`src/rtl/tv80_pkg.sv`:
```
// Shared types and helpers for the reduced TV80 core: T-states, CB shift ops, flag layout.
package tv80_pkg;

   localparam int unsigned DW = 8;
   localparam int unsigned AW = 16;

   typedef enum logic [1:0] {TS_T1, TS_T2, TS_T3, TS_T4} tstate_e;

   typedef enum logic [2:0] {
      SH_RLC, SH_RRC, SH_RL, SH_RR, SH_SLA, SH_SRA, SH_SLL, SH_SRL
   } shift_op_e;

   localparam int unsigned FLAG_C  = 0;
   localparam int unsigned FLAG_N  = 1;
   localparam int unsigned FLAG_PV = 2;
   localparam int unsigned FLAG_X3 = 3;
   localparam int unsigned FLAG_H  = 4;
   localparam int unsigned FLAG_X5 = 5;
   localparam int unsigned FLAG_Z  = 6;
   localparam int unsigned FLAG_S  = 7;

   // Returns {carry_out, result}.
   function automatic logic [DW:0] shift8(input shift_op_e op, input logic [DW-1:0] d,
                                          input logic cin);
      logic [DW:0] r;
      case (op)
         SH_RLC:  r = {d[7], d[6:0], d[7]};
         SH_RRC:  r = {d[0], d[0], d[7:1]};
         SH_RL:   r = {d[7], d[6:0], cin};
         SH_RR:   r = {d[0], cin, d[7:1]};
         SH_SLA:  r = {d[7], d[6:0], 1'b0};
         SH_SRA:  r = {d[0], d[7], d[7:1]};
         SH_SLL:  r = {d[7], d[6:0], 1'b1};
         default: r = {d[0], 1'b0, d[7:1]};
      endcase
      return r;
   endfunction

   function automatic logic [DW-1:0] shift_flags(input logic [DW:0] cr);
      logic [DW-1:0] f;
      f          = '0;
      f[FLAG_S]  = cr[7];
      f[FLAG_Z]  = (cr[7:0] == 8'h00);
      f[FLAG_X5] = cr[5];
      f[FLAG_X3] = cr[3];
      f[FLAG_PV] = ~^cr[7:0];
      f[FLAG_C]  = cr[8];
      return f;
   endfunction

endpackage

```
`src/rtl/tv80_core.sv`:
```
// M1 sequencer, architectural state and CB shift/rotate execution.
module tv80_core
   import tv80_pkg::*;
(
   input  logic          clk,
   input  logic          reset_n,
   input  logic          cen_i,
   input  logic          wait_n_i,
   input  logic [DW-1:0] di_i,
   output logic          m1_n_o,
   output logic          mreq_n_o,
   output logic          rd_n_o,
   output logic          rfsh_n_o,
   output logic          halt_n_o,
   output logic [AW-1:0] addr_o
);

   logic [AW-1:0] PC, SP, A;
   logic [DW-1:0] ACC, F, Ap, Fp, I, R;
   logic          IntE_FF1, IntE_FF2, Halt_FF, Alternate;

   tstate_e       ts_q;
   logic [DW-1:0] ir_q;
   logic          cb_q;
   logic          m1_q, mreq_q, rd_q, rfsh_q;

   logic [2:0]    rsel;
   logic [DW-1:0] rd_h, rd_l, opnd, sh_flags;
   logic [DW:0]   sh;
   logic          exec_sh, wr_reg;

   // Operand fetch and shifter; A (r=7) lives in the core, the rest in the file.
   always_comb begin
      rsel     = {Alternate, ir_q[2:1]};
      opnd     = (ir_q[2:0] == 3'd7) ? ACC : (ir_q[0] ? rd_l : rd_h);
      sh       = shift8(shift_op_e'(ir_q[5:3]), opnd, F[FLAG_C]);
      sh_flags = shift_flags(sh);
      exec_sh  = cb_q && (ts_q == TS_T4) && (ir_q[7:6] == 2'b00) && (ir_q[2:0] != 3'd6);
      wr_reg   = cen_i && exec_sh && (ir_q[2:0] != 3'd7);
   end

   tv80_reg regs (
      .clk       (clk),
      .we_h_i    (wr_reg & ~ir_q[0]),
      .we_l_i    (wr_reg & ir_q[0]),
      .waddr_i   (rsel),
      .wdata_i   (sh[7:0]),
      .raddr_a_i (rsel),
      .rdata_h_o (rd_h),
      .raddr_b_i (rsel),
      .rdata_l_o (rd_l)
   );

   always_ff @(posedge clk or negedge reset_n) begin
      if (!reset_n) begin
         PC        <= 16'h0000;
         SP        <= 16'hFFFF;
         A         <= 16'h0000;
         ACC       <= 8'hFF;
         F         <= 8'hFF;
         Ap        <= 8'hFF;
         Fp        <= 8'hFF;
         I         <= 8'h00;
         R         <= 8'h00;
         IntE_FF1  <= 1'b0;
         IntE_FF2  <= 1'b0;
         Halt_FF   <= 1'b0;
         Alternate <= 1'b0;
         ts_q      <= TS_T1;
         ir_q      <= 8'h00;
         cb_q      <= 1'b0;
         m1_q      <= 1'b1;
         mreq_q    <= 1'b1;
         rd_q      <= 1'b1;
         rfsh_q    <= 1'b1;
      end else if (cen_i) begin
         case (ts_q)
            TS_T1: begin
               ts_q   <= TS_T2;
               A      <= PC;
               m1_q   <= 1'b0;
               mreq_q <= 1'b0;
               rd_q   <= 1'b0;
               rfsh_q <= 1'b1;
            end
            TS_T2: begin
               if (wait_n_i) begin
                  ts_q   <= TS_T3;
                  // A halted CPU refetches the same address and executes NOPs.
                  ir_q   <= Halt_FF ? 8'h00 : di_i;
                  if (!Halt_FF) PC <= AW'(PC + 16'd1);
                  A      <= {I, R};
                  m1_q   <= 1'b1;
                  rd_q   <= 1'b1;
                  mreq_q <= 1'b0;
                  rfsh_q <= 1'b0;
               end
            end
            TS_T3: ts_q <= TS_T4;
            default: begin
               ts_q   <= TS_T1;
               R      <= {R[7], 7'(R[6:0] + 7'd1)};
               A      <= PC;
               m1_q   <= 1'b0;
               mreq_q <= 1'b0;
               rd_q   <= 1'b0;
               rfsh_q <= 1'b1;
               if (cb_q) begin
                  cb_q <= 1'b0;
                  if (exec_sh) begin
                     F <= sh_flags;
                     if (ir_q[2:0] == 3'd7) ACC <= sh[7:0];
                  end
               end else if (ir_q == 8'hCB) begin
                  cb_q <= 1'b1;
               end else if (ir_q == 8'h76) begin
                  Halt_FF <= 1'b1;
               end
            end
         endcase
      end
   end

   assign m1_n_o   = m1_q;
   assign mreq_n_o = mreq_q;
   assign rd_n_o   = rd_q;
   assign rfsh_n_o = rfsh_q;
   assign halt_n_o = ~Halt_FF;
   assign addr_o   = A;

   logic unused_state;
   assign unused_state = ^{SP, Ap, Fp, IntE_FF1, IntE_FF2};

endmodule

```
`src/rtl/tv80_reg.sv`:
```
// General register file: two banks x {BC,DE,HL,IX/IY}, high/low byte arrays.
module tv80_reg
   import tv80_pkg::*;
(
   input  logic          clk,
   input  logic          we_h_i,
   input  logic          we_l_i,
   input  logic [2:0]    waddr_i,
   input  logic [DW-1:0] wdata_i,
   input  logic [2:0]    raddr_a_i,
   output logic [DW-1:0] rdata_h_o,
   input  logic [2:0]    raddr_b_i,
   output logic [DW-1:0] rdata_l_o
);

   logic [DW-1:0] RegsH [0:7];
   logic [DW-1:0] RegsL [0:7];

   always_ff @(posedge clk) begin
      if (we_h_i) RegsH[waddr_i] <= wdata_i;
      if (we_l_i) RegsL[waddr_i] <= wdata_i;
   end

   assign rdata_h_o = RegsH[raddr_a_i];
   assign rdata_l_o = RegsL[raddr_b_i];

endmodule

```
`src/rtl/tv80s.sv`:
```
// Z80-bus wrapper around the reduced TV80 core; I/O, write and bus-grant paths are idle.
module tv80s
   import tv80_pkg::*;
(
   input  logic          clk,
   input  logic          reset_n,
   input  logic          cen,
   input  logic          wait_n,
   input  logic          int_n,
   input  logic          nmi_n,
   input  logic          busrq_n,
   input  logic [DW-1:0] di,
   output logic          m1_n,
   output logic          mreq_n,
   output logic          iorq_n,
   output logic          rd_n,
   output logic          wr_n,
   output logic          rfsh_n,
   output logic          halt_n,
   output logic          busak_n,
   output logic [AW-1:0] A,
   output logic [DW-1:0] dout
);

   tv80_core core (
      .clk      (clk),
      .reset_n  (reset_n),
      .cen_i    (cen),
      .wait_n_i (wait_n),
      .di_i     (di),
      .m1_n_o   (m1_n),
      .mreq_n_o (mreq_n),
      .rd_n_o   (rd_n),
      .rfsh_n_o (rfsh_n),
      .halt_n_o (halt_n),
      .addr_o   (A)
   );

   assign iorq_n  = 1'b1;
   assign wr_n    = 1'b1;
   assign busak_n = 1'b1;
   assign dout    = '0;

   logic unused_inputs;
   assign unused_inputs = ^{int_n, nmi_n, busrq_n};

endmodule

```
`config.mk`:
```
export PLATFORM = asap7
export DESIGN_NAME = tv80s
export DESIGN_NICKNAME = d
export VERILOG_FILES = /design/src/rtl/tv80_pkg.sv /design/src/rtl/tv80_core.sv /design/src/rtl/tv80_reg.sv /design/src/rtl/tv80s.sv
export SDC_FILE = /design/constraint.sdc
export NUM_CORES = 1
export LEC_CHECK = 0
export BUFFER_PORTS_ARGS = -buffer_cell BUFx2_ASAP7_75t_R
export CELL_PAD_IN_SITES_DETAIL_PLACEMENT = 1
export CELL_PAD_IN_SITES_GLOBAL_PLACEMENT = 2
export CORE_UTILIZATION = 35
export CORNER = WC
export CTS_CLUSTER_SIZE = 28
export DETAILED_ROUTE_END_ITERATION = 6
export PLACE_DENSITY_LB_ADDON = 0.1
export SLEW_MARGIN = 20
export SYNTH_ARGS = -nofsm -noshare
export SYNTH_HDL_FRONTEND = slang
export SYNTH_SLANG_ARGS = --single-unit
```
`constraint.sdc`:
```
# times in ps, capacitances in fF
create_clock -name clk -period 390 [get_ports clk]
set_input_delay 78 -clock clk [delete_from_list [all_inputs] [get_ports clk]]
set_output_delay 78 -clock clk [all_outputs]
set_load 10 [all_outputs]
```
# After elaboration in Yosys (flattened, before gate mapping)
# Cells that the tools add are included.
[word_totals]
output_inout_bits = 32
rom_bits = 0
ram_bits = 0
wordCells = 42
mem_count = 0
register_bits = 54
latch_bits = 0
inputBits = 15
[classes]
reduce_logical = 8
n_addsub = 2
n_eq_ne = 5
mux = 12
multipliers = 0
n_div = 0
bitwise = 5
order_cmp = 0
shifts = 0
[op_table]
columns = ["op", "n"]
rows = [
  ["one-hot mux 16 bit (2 select lines)", 1],
  ["adder 16 x 1 -> 16 bit (second input constant)", 1],
  ["two-way mux 16 bit", 1],
  ["equality test 8 x 7 -> 1 bit (second input constant)", 1],
  ["equality test 8 bit (second input constant)", 1],
  ["two-way mux 8 bit", 1],
  ["adder 7 x 1 -> 7 bit (second input constant)", 1],
  ["one-hot mux 1 bit (2 select lines)", 3],
  ["one-hot mux 2 bit (3 select lines)", 1],
  ["AND reduction 3 bit", 2],
  ["inverter 1 bit", 5],
  ["AND reduction 5 bit", 1],
  ["two-way mux 1 bit", 4],
  ["AND reduction 2 bit", 2],
  ["AND reduction 4 bit", 1],
  ["OR reduction 3 bit", 1],
  ["equality test 2 x 1 -> 1 bit (second input constant)", 1],
  ["equality test 2 bit (second input constant)", 1],
  ["zero test 2 bit", 1],
  ["two-way mux 2 bit", 1],
  ["!= test 2 bit (second input constant)", 1],
]

# Longest topological paths before layout
# Gate-level depths: netlist of run 1.
[logic_depth]
depth_word = 4
ltp_mapped = 7
depth_no_buf = 4

# Hierarchy
# From an unflattened synthesis of run 1, not the netlist that was laid out.
[unflattened]
cells_unflattened = 243
area_unflattened_um2 = 38.170
[by_module_without_submodules]
columns = ["module", "n_inst", "cells_per_inst", "area_each_um2"]
rows = [
  ["tv80_core", 1, 230, 37.281],
  ["tv80s", 1, 13, 0.889],
]

# Worst setup path before layout of run 1
# Ideal clock, no wire load.
[synth_timing]
path_kind = "register to register"
start = "register core.Halt_FF"
end = "register core.PC[6]"
path_stages_with_launch = 5
setup_slack_ps = -59.3
setup_time_ps = 34.3
t_arrival_ps = 415.0
path_buffers = 0
t_required_ps = 355.7
cell_sequence = "DFFASRHQNx1 > INVx1 > OR5x1 > OR4x1 > XOR2x2"
[synth_via]
elab_chain_len = 2
[synth_rtl]
columns = ["item", "line_no", "source"]
rows = [
  ["start, declared", "tv80_core.sv:20", "logic IntE_FF1, IntE_FF2, Halt_FF, Alternate;"],
  ["start signal, assigned", "tv80_core.sv:67", "Halt_FF <= 1'b0;"],
  ["start signal, assigned", "tv80_core.sv:117", "Halt_FF <= 1'b1;"],
  ["inverter 1 bit", "--", ""],
  ["AND reduction 4 bit (no source line)", "--", ""],
  ["end signal, assigned", "tv80_core.sv:91", "if (!Halt_FF) PC <= AW'(PC + 16'd1);"],
  ["end, declared", "tv80_core.sv:18", "logic [AW-1:0] PC, SP, A;"],
]
# Every way passes these cells.
# A chain may end at the register's enable or synchronous reset.

# Worst setup path in the final report of run 1
[layout_timing]
start = "register core.ts_q[0]"
end = "register core.R[6]"
[layout_via]
elab_chain_len = 4
word_cells_on_any_way = 6
[layout_rtl]
columns = ["item", "line_no", "source"]
rows = [
  ["start, declared", "tv80_core.sv:22", "tstate_e ts_q;"],
  ["start signal, assigned", "tv80_core.sv:69", "ts_q <= TS_T1;"],
  ["start signal, assigned", "tv80_core.sv:79", "ts_q <= TS_T2;"],
  ["start signal, assigned", "tv80_core.sv:88", "ts_q <= TS_T3;"],
  ["equality test 2 x 1 -> 1 bit, or another cell as far along", "tv80_core.sv:77", "case (ts_q)"],
  ["OR reduction 3 bit (no source line) *", "--", ""],
  ["inverter 1 bit (no source line) *", "--", ""],
  ["AND reduction 2 bit (no source line) *", "--", ""],
  ["end signal, assigned", "tv80_core.sv:102", "R <= {R[7], 7'(R[6:0] + 7'd1)};"],
  ["end, declared", "tv80_core.sv:19", "logic [DW-1:0] ACC, F, Ap, Fp, I, R;"],
]
# Mark *: on every way between the ends. The rest lies on a longest branch, timed or not.

==> flow_metrics.py, run 1 <==
metrics = {
    "global_routing": {
        "grtUsagem2": 0.128,
        "globalRoute.busiestLayer": "M2",
        "gr-usage-all-layers": 0.0585,
        "grt_use_m3": 0.118,
        "global_route.overflow_total": 0,
        "largest_net_degree_at_the_start_of_global_routing": 25,
        "grtUsagem4": 0.0232,
        "grt_pass1_wl_um": 1150,
        "first_global_vias": 2413,
    },
    "placed_design": {
        "place.detailed.instances": 412,
        "place_worst_setup_slack_ps": -3.01,
        "gp_congestion": 0.507,
        "post_detailed_placement_cell_area_um2": 45.1,
        "dp_hpwl_um": 522,
        "place.port_buffers": 32,
    },
    "floorplan": {
        "io_pins": 47,
        "die_height_um": 12.4,
        "core_area_um2": 106,
        "core.rowCount": 38,
        "floorplan.die.width_um": 12.4,
        "start_util": 0.357,
        "die_outline_area_um2": 154,
    },
    "cts": {
        "cts.sink_count": 54,
        "clock_tree.htree_level_count": 2,
        "clk_pin_slew_ps": 76,
        "cts-buffers-inserted": 5,
        "clockRootBuffer": "BUFx2",
        "cts_tree": "done",
        "worst_skew_pair.late_latency_ps": 89,
        "cts-root-to-sink-buffers": 2,
    },
    "synth": {
        "netlist-cell-type-count": 25,
        "synth-compound-area-share": 0.132,
        "synthCells": 239,
        "synth.avg_cell_area_um2": 0.158,
        "synthSimpleGateAreaFrac": 0.139,
        "synth_area_um2": 37.8,
        "synthesis.yosys.warnings": 1,
        "ys_seq_area_frac": 0.541,
        "synth_comb_area_leader": "simple AND/OR/NAND/NOR gates",
        "synth.ff_latch_count": 54,
        "yosys.area_share.adder": 0,
        "synth_xor_area_frac": 0.0848,
    },
    "routing": {
        "route.detailed.wl_per_inst_um": 1.63,
        "dr_total_vias": 2392,
        "vias_cell": 5.63,
        "ant_nets": 0,
        "detailedRoute.firstPassIterationCount": 3,
        "routed_wl_um": 693,
        "drtIter0Drc": 35,
        "drc": 0,
    },
    "setup_path": {
        "worst_setup_path_class": "reg2reg",
        "worstSetupEndpointType": "register",
        "ff2ff_path_depth": 3,
        "worst-endpoint-arrival_ps": 452,
        "timing.rr.end": "core.R[6]$_DFFE_PN0P_",
        "worst-endpoint-required_ps": 457,
        "reg2reg_from": "core.ts_q[0]$_DFFE_PN0P_",
        "cp-start-kind": "register",
        "crit_path_max_fanout": 6,
        "r2r_setup_slk_ps": 5,
    },
    "sta": {
        "timing_worst_slew_pin_value_ps": 124,
        "max_slew_margin": 0.613,
        "skew_ps": 11.0,
        "fmax_mhz": 2600,
        "finalMaxSlewViolations": 0,
        "worst_hold_slack_ps": 8.51,
        "setup_viol": 0,
        "unrepaired_setup_endpoints_after_global_routing": "yes",
        "timing.setup.tns_ps": 0,
        "layout_setup_ws_ps": 4.82,
        "min_period_ps": 385,
        "final_hold_viol_count": 0,
        "period_share": 0.988,
    },
    "layout": {
        "mostFrequentLayoutCell": "BUFx2",
        "fill_cells": 699,
        "nNetsFinal": 363,
        "utilization": 0.439,
        "layoutNonFillerInstCount": 425,
        "area_growth_pct": 22.9,
        "insertedDiodeCount": 0,
        "design_area_um2": 46.5,
        "post_route_cells_drive_above_1_share": 0.304,
        "layout.cells.most_common_list": "63 x BUFx2, 57 x TIEHIx1, 54 x DFFASRHQNx1",
    },
    "pwr": {
        "pwr_density_cell_nw_per_um2": 10200,
        "power_mw": 0.476,
        "cellLeakagePower_nw": 420,
        "irDropWorstVdd_mv": 3.00,
    },
    "job": {
        "max_cap_violations": 0,
    },
    "run_status": {
        "run_status": "finished clean",
    },
    "hold_path": {
        "hold_path.class": "in2async",
    },
}
==> synthesized netlist by cell type <==
| library cell | count | area (µm²) |
|---|---|---|
| OR4x1 | 7 | 0.714 |
| NAND2x1 | 5 | 0.437 |
| AO32x1 | 3 | 0.350 |
| XOR2x2 | 9 | 1.44 |
| BUFx6f | 2 | 0.292 |
| XNOR2x2 | 11 | 1.76 |
| INVx1 | 38 | 1.66 |
| DFFASRHQNx1 | 54 | 20.5 |
| AND3x1 | 11 | 0.962 |
| BUFx2 | 17 | 1.24 |
| OAI22x1 | 13 | 1.90 |
| TIELOx1 | 1 | 0.0437 |
| INVx2 | 1 | 0.0583 |
| AO21x1 | 16 | 1.40 |
| NOR2x1 | 5 | 0.437 |
| OA21x2 | 5 | 0.510 |
| OR5x1 | 8 | 0.933 |
| OR3x1 | 7 | 0.612 |
| BUFx3 | 5 | 0.437 |
| TIEHIx1 | 1 | 0.0437 |
| AND4x1 | 6 | 0.612 |
| AND2x2 | 5 | 0.437 |
| BUFx4f | 1 | 0.117 |
| OAI21x1 | 7 | 0.816 |
| AND5x1 | 1 | 0.117 |
==> critical path, cell delays in order, from the launching register on <==
cell,delay [ps]
DFFASRHQNx1,128
OR5x1,103
OR5x1,81
XOR2x2,52
==> repair_timing <==
item / in CTS / in global routing
resized for setup: 3 / 3
endpoints found under the setup margin: 8 / 7
hold endpoints to repair: 18 / 0
hold buffers: 1 / 0
pin swaps: 3 / 1
setup buffers: 1 / 3
==> logic make-up (layout without fill, tap and decap cells) <==
kind of cell              count (synthesis)  count (layout)
buffers and inverters                    64             111
other                                     2              65
and+or+nand+nor                          55              55
DFF                                      54              54
xor gates and xnor gates                 20              20
AOI/OAI and AO/OA                        44              44
==> report_power, final <==
part | total [mW] | internal, mW | leakage [nW] | switching (mW)
Clock | 0.0670 | 0.0275 | 13.2 | 0.0395
Combinational | 0.224 | 0.0714 | 273 | 0.153
Sequential | 0.185 | 0.161 | 134 | 0.0238
==> metal layers <==
metal | routed length [µm] | part of all wire
M7 | 0 | 0
M6 | 0 | 0
M5 | 23 | 0.033
M4 | 47 | 0.068
M3 | 341 | 0.49
M2 | 281 | 0.41
==> worst max path at each step <==
stage,startpoint,endpoint,slack [ps],depth (start not counted)
detailed placement,cen,core.R[6]$_DFFE_PN0P_,-3,5
finish,core.ts_q[0]$_DFFE_PN0P_,core.R[6]$_DFFE_PN0P_,5,3
global placement,cen,core.R[6]$_DFFE_PN0P_,-0.9,5
global route,core.Halt_FF$_DFFE_PN0P_,halt_n,-7,2
CTS,core.ts_q[0]$_DFFE_PN0P_,core.R[6]$_DFFE_PN0P_,-6,3
floorplan,core.Halt_FF$_DFFE_PN0P_,core.PC[6]$_DFFE_PN0P_,-44,4
==> flip-flops by register name (all words and copies together), names as in the netlist <==
register / cells
core.Halt_FF: 1
core.ir_q: 8
core.m1_n_o: 1
core.mreq_n_o: 1
core.R: 7
core.rfsh_n_o: 1
core.addr_o: 16
core.ts_q: 2
core.PC: 16
core.cb_q: 1
==> final cells by class <==
class	instances	area, µm²	share of cell area
well taps	76	2.22	0.0477
clock buffers	8	0.816	0.0176
inverters	39	1.74	0.0373
tie cells	65	2.84	0.0612
multi-input cells	119	13.5	0.291
flip-flops and latches	54	20.5	0.440
repair buffers	64	4.88	0.105
Power figures use the tool's default switching activity.
==> run 2: changes to the inputs <==
GPL_TIMING_DRIVEN = 0   (was default)
==> flow_metrics.py, run 2 (synthesis results as in run 1) <==
metrics = {
    "sta": {
        "max_slew_margin": 0.682,
        "layout_setup_ws_ps": -9.40,
        "min_period_ps": 399,
        "unrepaired_setup_endpoints_after_global_routing": "yes",
        "skew_ps": 11.7,
        "final_hold_viol_count": 0,
        "setup_viol": 3,
        "timing_worst_slew_pin_value_ps": 102,
        "fmax_mhz": 2500,
        "finalMaxSlewViolations": 0,
        "period_share": 1.02,
    },
    "setup_path": {
        "cp-start-kind": "register",
        "timing.critical_path.from": "core.ts_q[1]$_DFFE_PN0P_",
        "worst_setup_path_class": "reg2reg",
        "worst-endpoint-arrival_ps": 468,
        "worst-endpoint-required_ps": 459,
        "reg2reg_from": "core.ts_q[1]$_DFFE_PN0P_",
        "crit_path_max_fanout": 6,
        "r2r_setup_slk_ps": -9,
        "worstSetupEndpointType": "register",
    },
    "routing": {
        "vias_cell": 5.68,
        "route.detailed.wl_per_inst_um": 1.56,
        "drt-m2-wl_um": 281,
        "drtIter0Drc": 26,
        "detailedRoute.firstPassIterationCount": 3,
        "m3_length_um": 330,
        "ant_nets": 0,
        "dr_total_vias": 2484,
        "routed_wl_um": 682,
        "m4WireLength_um": 44,
        "drc": 0,
    },
    "floorplan": {
        "io_pins": 47,
        "core_area_um2": 106,
        "floorplan.die.width_um": 12.4,
        "start_util": 0.357,
        "core.rowCount": 38,
        "die_height_um": 12.4,
        "die_outline_area_um2": 154,
    },
    "pwr": {
        "pwr_density_cell_nw_per_um2": 9960,
        "cellLeakagePower_nw": 456,
        "irDropWorstVdd_mv": 3.72,
        "power_mw": 0.477,
    },
    "hold_path": {
        "min_delay_startpoint": "cen",
        "hold_path.class": "in2reg",
    },
    "cts": {
        "cts.sink_count": 54,
        "cts-buffers-inserted": 5,
        "clk_pin_slew_ps": 71,
        "worst_skew_pair.late_latency_ps": 91,
        "clock_tree.htree_level_count": 2,
        "cts_tree": "done",
        "cts-root-to-sink-buffers": 2,
        "clockRootBuffer": "BUFx2",
    },
    "global_routing": {
        "first_global_vias": 2475,
        "global_route.overflow_total": 0,
        "largest_net_degree_at_the_start_of_global_routing": 24,
        "gr-usage-all-layers": 0.0566,
        "grt_pass1_wl_um": 1110,
    },
    "placed_design": {
        "gp_congestion": 0.520,
        "dp_hpwl_um": 504,
        "place.port_buffers": 31,
        "post_detailed_placement_cell_area_um2": 45.6,
    },
    "layout": {
        "mostFrequentLayoutCell": "BUFx2",
        "post_route_cells_drive_above_1_share": 0.324,
        "utilization": 0.452,
        "insertedDiodeCount": 0,
        "layout.cells.most_common_list": "66 x BUFx2, 57 x TIEHIx1, 54 x DFFASRHQNx1",
        "nNetsFinal": 375,
        "design_area_um2": 47.9,
        "area_growth_pct": 26.6,
    },
    "job": {
        "max_cap_violations": 0,
    },
    "run_status": {
        "violations": "negative setup slack",
        "run_status": "finished, violations left",
    },
}
## run 2: changes by cell type in the layout (fill, tap and decap cells not counted), sizes merged
cell  delta
BUF     +10
INV      +2
## run 2: final cells by class
class / instances / area, µm²
Buffer: 25 / 2.27
Clock buffer: 6 / 0.539
Fill cell: 700 / 58.0
Tap cell: 76 / 2.22
Clock inverter: 2 / 0.146
Inverter: 39 / 1.75
Sequential cell: 54 / 20.5
Tie cell: 65 / 2.84
Multi-Input combinational cell: 119 / 13.4
Timing Repair Buffer: 51 / 4.18
## run 2: worst paths after layout
path / endpoint / cells past startpoint
setup / recovery: core.R[6]$_DFFE_PN0P_ / 4
hold / removal: core.ts_q[0]$_DFFE_PN0P_ / 2
setup reg to reg: core.R[6]$_DFFE_PN0P_ / 4
hold reg to reg: core.rfsh_n_o$_DFFE_PN1P_ / 1
max in group asynchronous: core.PC[1]$_DFFE_PN0P_ / 3
min in group asynchronous: core.mreq_n_o$_DFFE_PN1P_ / 3
## run 2: critical path, cell delays in order, from the launching register on
cell and delay [ps]:
DFFASRHQNx1 108, BUFx6f 37, OR5x1 101, OR5x1 80
XOR2x2 52
## run 2: per-stage QoR
stage	TNS (ps)	hold WS (ps)	setup slack (ps)	std cells
after CTS	-34.1	8.55	-16.7	430
after global routing	-52.8	3.57	-14.9	437
after global placement	-19.2	83.4	-8.08	409
final	-20.7	11.6	-9.40	437
after detailed placement	-36.9	84.5	-12.6	411
after floorplan	-153	35.2	-44.2	302
## run 2: timing repair
item | in CTS | in global routing
gates resized for setup | 4 | 5
hold buffers | 2 | 0
setup buffers | 9 | 7
pin swaps | 11 | 3
hold endpoints to repair | 10 | 0
gates cloned | 0 | 0
endpoints found under the setup margin | 15 | 21
## run 2: per-layer routing
| metal | vias to the layer above | track usage | part of all wire |
|---|---|---|---|
| M7 | - | 0 | 0 |
| M6 | 0 | 0 | 0 |
| M5 | 0 | 0.0199 | 0.038 |
| M4 | 29 | 0.0221 | 0.065 |
| M3 | 75 | 0.114 | 0.48 |
| M2 | 1419 | 0.122 | 0.41 |
| M1 | 961 | - | - |
## run 2: power by group
group / internal, mW / switching, mW
logic: 0.0787 / 0.152
registers: 0.161 / 0.0248
clock network: 0.0191 / 0.0408
==> run 3: changes to the inputs <==
CAP_MARGIN = 20   (was default)
CORE_UTILIZATION = 36   (was 35)
CTS_BUF_LIST = BUFx4_ASAP7_75t_R BUFx8_ASAP7_75t_R   (was default)
==> flow_metrics.py, run 3 (synthesis results as in run 1) <==
metrics = {
    "global_routing": {
        "grt_use_m3": 0.119,
        "gr-usage-all-layers": 0.0591,
        "globalRoute.busiestLayer": "M2",
        "first_global_vias": 2529,
        "grtUsagem2": 0.130,
        "global_route.overflow_total": 0,
        "grtUsagem4": 0.0222,
        "largest_net_degree_at_the_start_of_global_routing": 24,
        "grt_pass1_wl_um": 1150,
    },
    "cts": {
        "worst_skew_pair.late_latency_ps": 88,
        "cts_tree": "done",
        "cts.sink_count": 54,
        "clockRootBuffer": "BUFx4",
        "cts-buffers-inserted": 5,
        "cts-root-to-sink-buffers": 2,
        "clk_pin_slew_ps": 50,
        "clock_tree.htree_level_count": 2,
    },
    "placed_design": {
        "post_detailed_placement_cell_area_um2": 45.5,
        "place.detailed.instances": 409,
        "place.port_buffers": 31,
        "gp_congestion": 0.511,
        "dp_hpwl_um": 504,
    },
    "setup_path": {
        "timing.rr.end": "core.R[6]$_DFFE_PN0P_",
        "reg2reg_from": "core.ts_q[1]$_DFFE_PN0P_",
        "worst-endpoint-arrival_ps": 454,
        "ff2ff_path_depth": 4,
        "crit_path_max_fanout": 5,
        "worstSetupEndpointType": "register",
        "r2r_setup_slk_ps": 0.02,
        "cp-start-kind": "register",
        "worst_setup_path_class": "reg2reg",
        "worst-endpoint-required_ps": 454,
    },
    "job": {
        "max_cap_violations": 0,
    },
    "sta": {
        "final_hold_viol_count": 0,
        "max_slew_margin": 0.691,
        "timing.setup.tns_ps": 0,
        "unrepaired_setup_endpoints_after_global_routing": "yes",
        "min_period_ps": 390,
        "fmax_mhz": 2560,
        "setup_viol": 0,
        "finalMaxSlewViolations": 0,
        "period_share": 1.00,
        "timing_worst_slew_pin_value_ps": 98.9,
        "skew_ps": 7.85,
    },
    "routing": {
        "drc": 0,
        "dr_total_vias": 2443,
        "routed_wl_um": 670,
        "ant_nets": 0,
        "detailedRoute.firstPassIterationCount": 3,
        "route.detailed.wl_per_inst_um": 1.55,
        "vias_cell": 5.66,
        "drtIter0Drc": 77,
    },
    "floorplan": {
        "core.rowCount": 37,
        "floorplan.die.width_um": 12.2,
        "die_height_um": 12.2,
        "core_area_um2": 102,
        "die_outline_area_um2": 150,
        "start_util": 0.371,
        "io_pins": 47,
    },
    "hold_path": {
        "hold_path.class": "in2async",
    },
    "run_status": {
        "run_status": "finished clean",
    },
    "layout": {
        "post_route_cells_drive_above_1_share": 0.318,
        "design_area_um2": 47.8,
        "insertedDiodeCount": 0,
        "mostFrequentLayoutCell": "BUFx2",
        "area_growth_pct": 26.3,
        "layout.cells.most_common_list": "58 x BUFx2, 57 x TIEHIx1, 54 x DFFASRHQNx1",
        "layoutNonFillerInstCount": 432,
        "nNetsFinal": 372,
    },
    "pwr": {
        "cellLeakagePower_nw": 451,
        "pwr_density_cell_nw_per_um2": 10100,
        "irDropWorstVdd_mv": 3.33,
    },
}
==> run 3: timing repair <==
item,CTS,global route
endpoints found under the hold margin,13,0
setup endpoints to repair,13,16
hold buffers,1,0
gates resized for setup,4,2
pin swaps,7,3
setup buffers,10,4
==> run 3: metal layers <==
layer	routed length [µm]	vias up	part of all wire
M3	334	85	0.50
M7	0	-	0
M1	-	955	-
M6	0	0	0
M2	268	1377	0.40
M4	45	26	0.067
M5	21	0	0.031
==> run 3: power breakdown <==
part	switching [mW]	leakage [nW]	internal, mW
Combinational	0.152	304	0.0775
Sequential	0.0247	134	0.161
Clock	0.0440	13.0	0.0222
Total	0.221	451	0.260
==> run 3: through the flow <==
step | hold slack, ps | power [mW] | util | setup WS [ps]
floorplan | 35.2 | 0.369 | - | -44.2
global placement | 83.3 | 0.410 | 0.441 | -7.75
detailed placement | 83.9 | 0.413 | 0.446 | -10.8
CTS | 7.14 | 0.484 | 0.465 | -2.65
global route | 4.72 | 0.500 | 0.468 | -6.65
finish | 7.05 | 0.481 | 0.468 | 0.0234
==> run 3: how the worst max path moves through the flow <==
stage | from | end | slack, ps | cells after the start
2_1_floorplan | core.Halt_FF$_DFFE_PN0P_ | core.PC[6]$_DFFE_PN0P_ | -44 | 4
3_3_place_gp | core.ts_q[0]$_DFFE_PN0P_ | core.R[6]$_DFFE_PN0P_ | -8 | 4
3_5_place_dp | core.ts_q[0]$_DFFE_PN0P_ | core.R[6]$_DFFE_PN0P_ | -11 | 4
4_1_cts | core.ts_q[0]$_DFFE_PN0P_ | core.R[6]$_DFFE_PN0P_ | -3 | 4
5_1_grt | core.ts_q[1]$_DFFE_PN0P_ | core.R[6]$_DFFE_PN0P_ | -7 | 4
6_report | core.ts_q[1]$_DFFE_PN0P_ | core.R[6]$_DFFE_PN0P_ | 0.02 | 4
==> run 3: area by class of cell <==
cell class / count / area (µm²)
well taps: 74 / 2.16
inverters: 39 / 1.75
flip-flops and latches: 54 / 20.5
fillers: 680 / 54.2
plain buffers: 25 / 2.19
tie cells: 65 / 2.84
multi-input cells: 119 / 13.4
clock inverters: 3 / 0.496
repair buffers: 48 / 3.91
clock buffers: 5 / 0.510
==> run 3: worst max-delay path, cell delays in order, from the launching register on <==
cell and delay [ps]:
DFFASRHQNx1 101, BUFx6f 37, OR5x1 95, OR5x1 82, XOR2x2 52
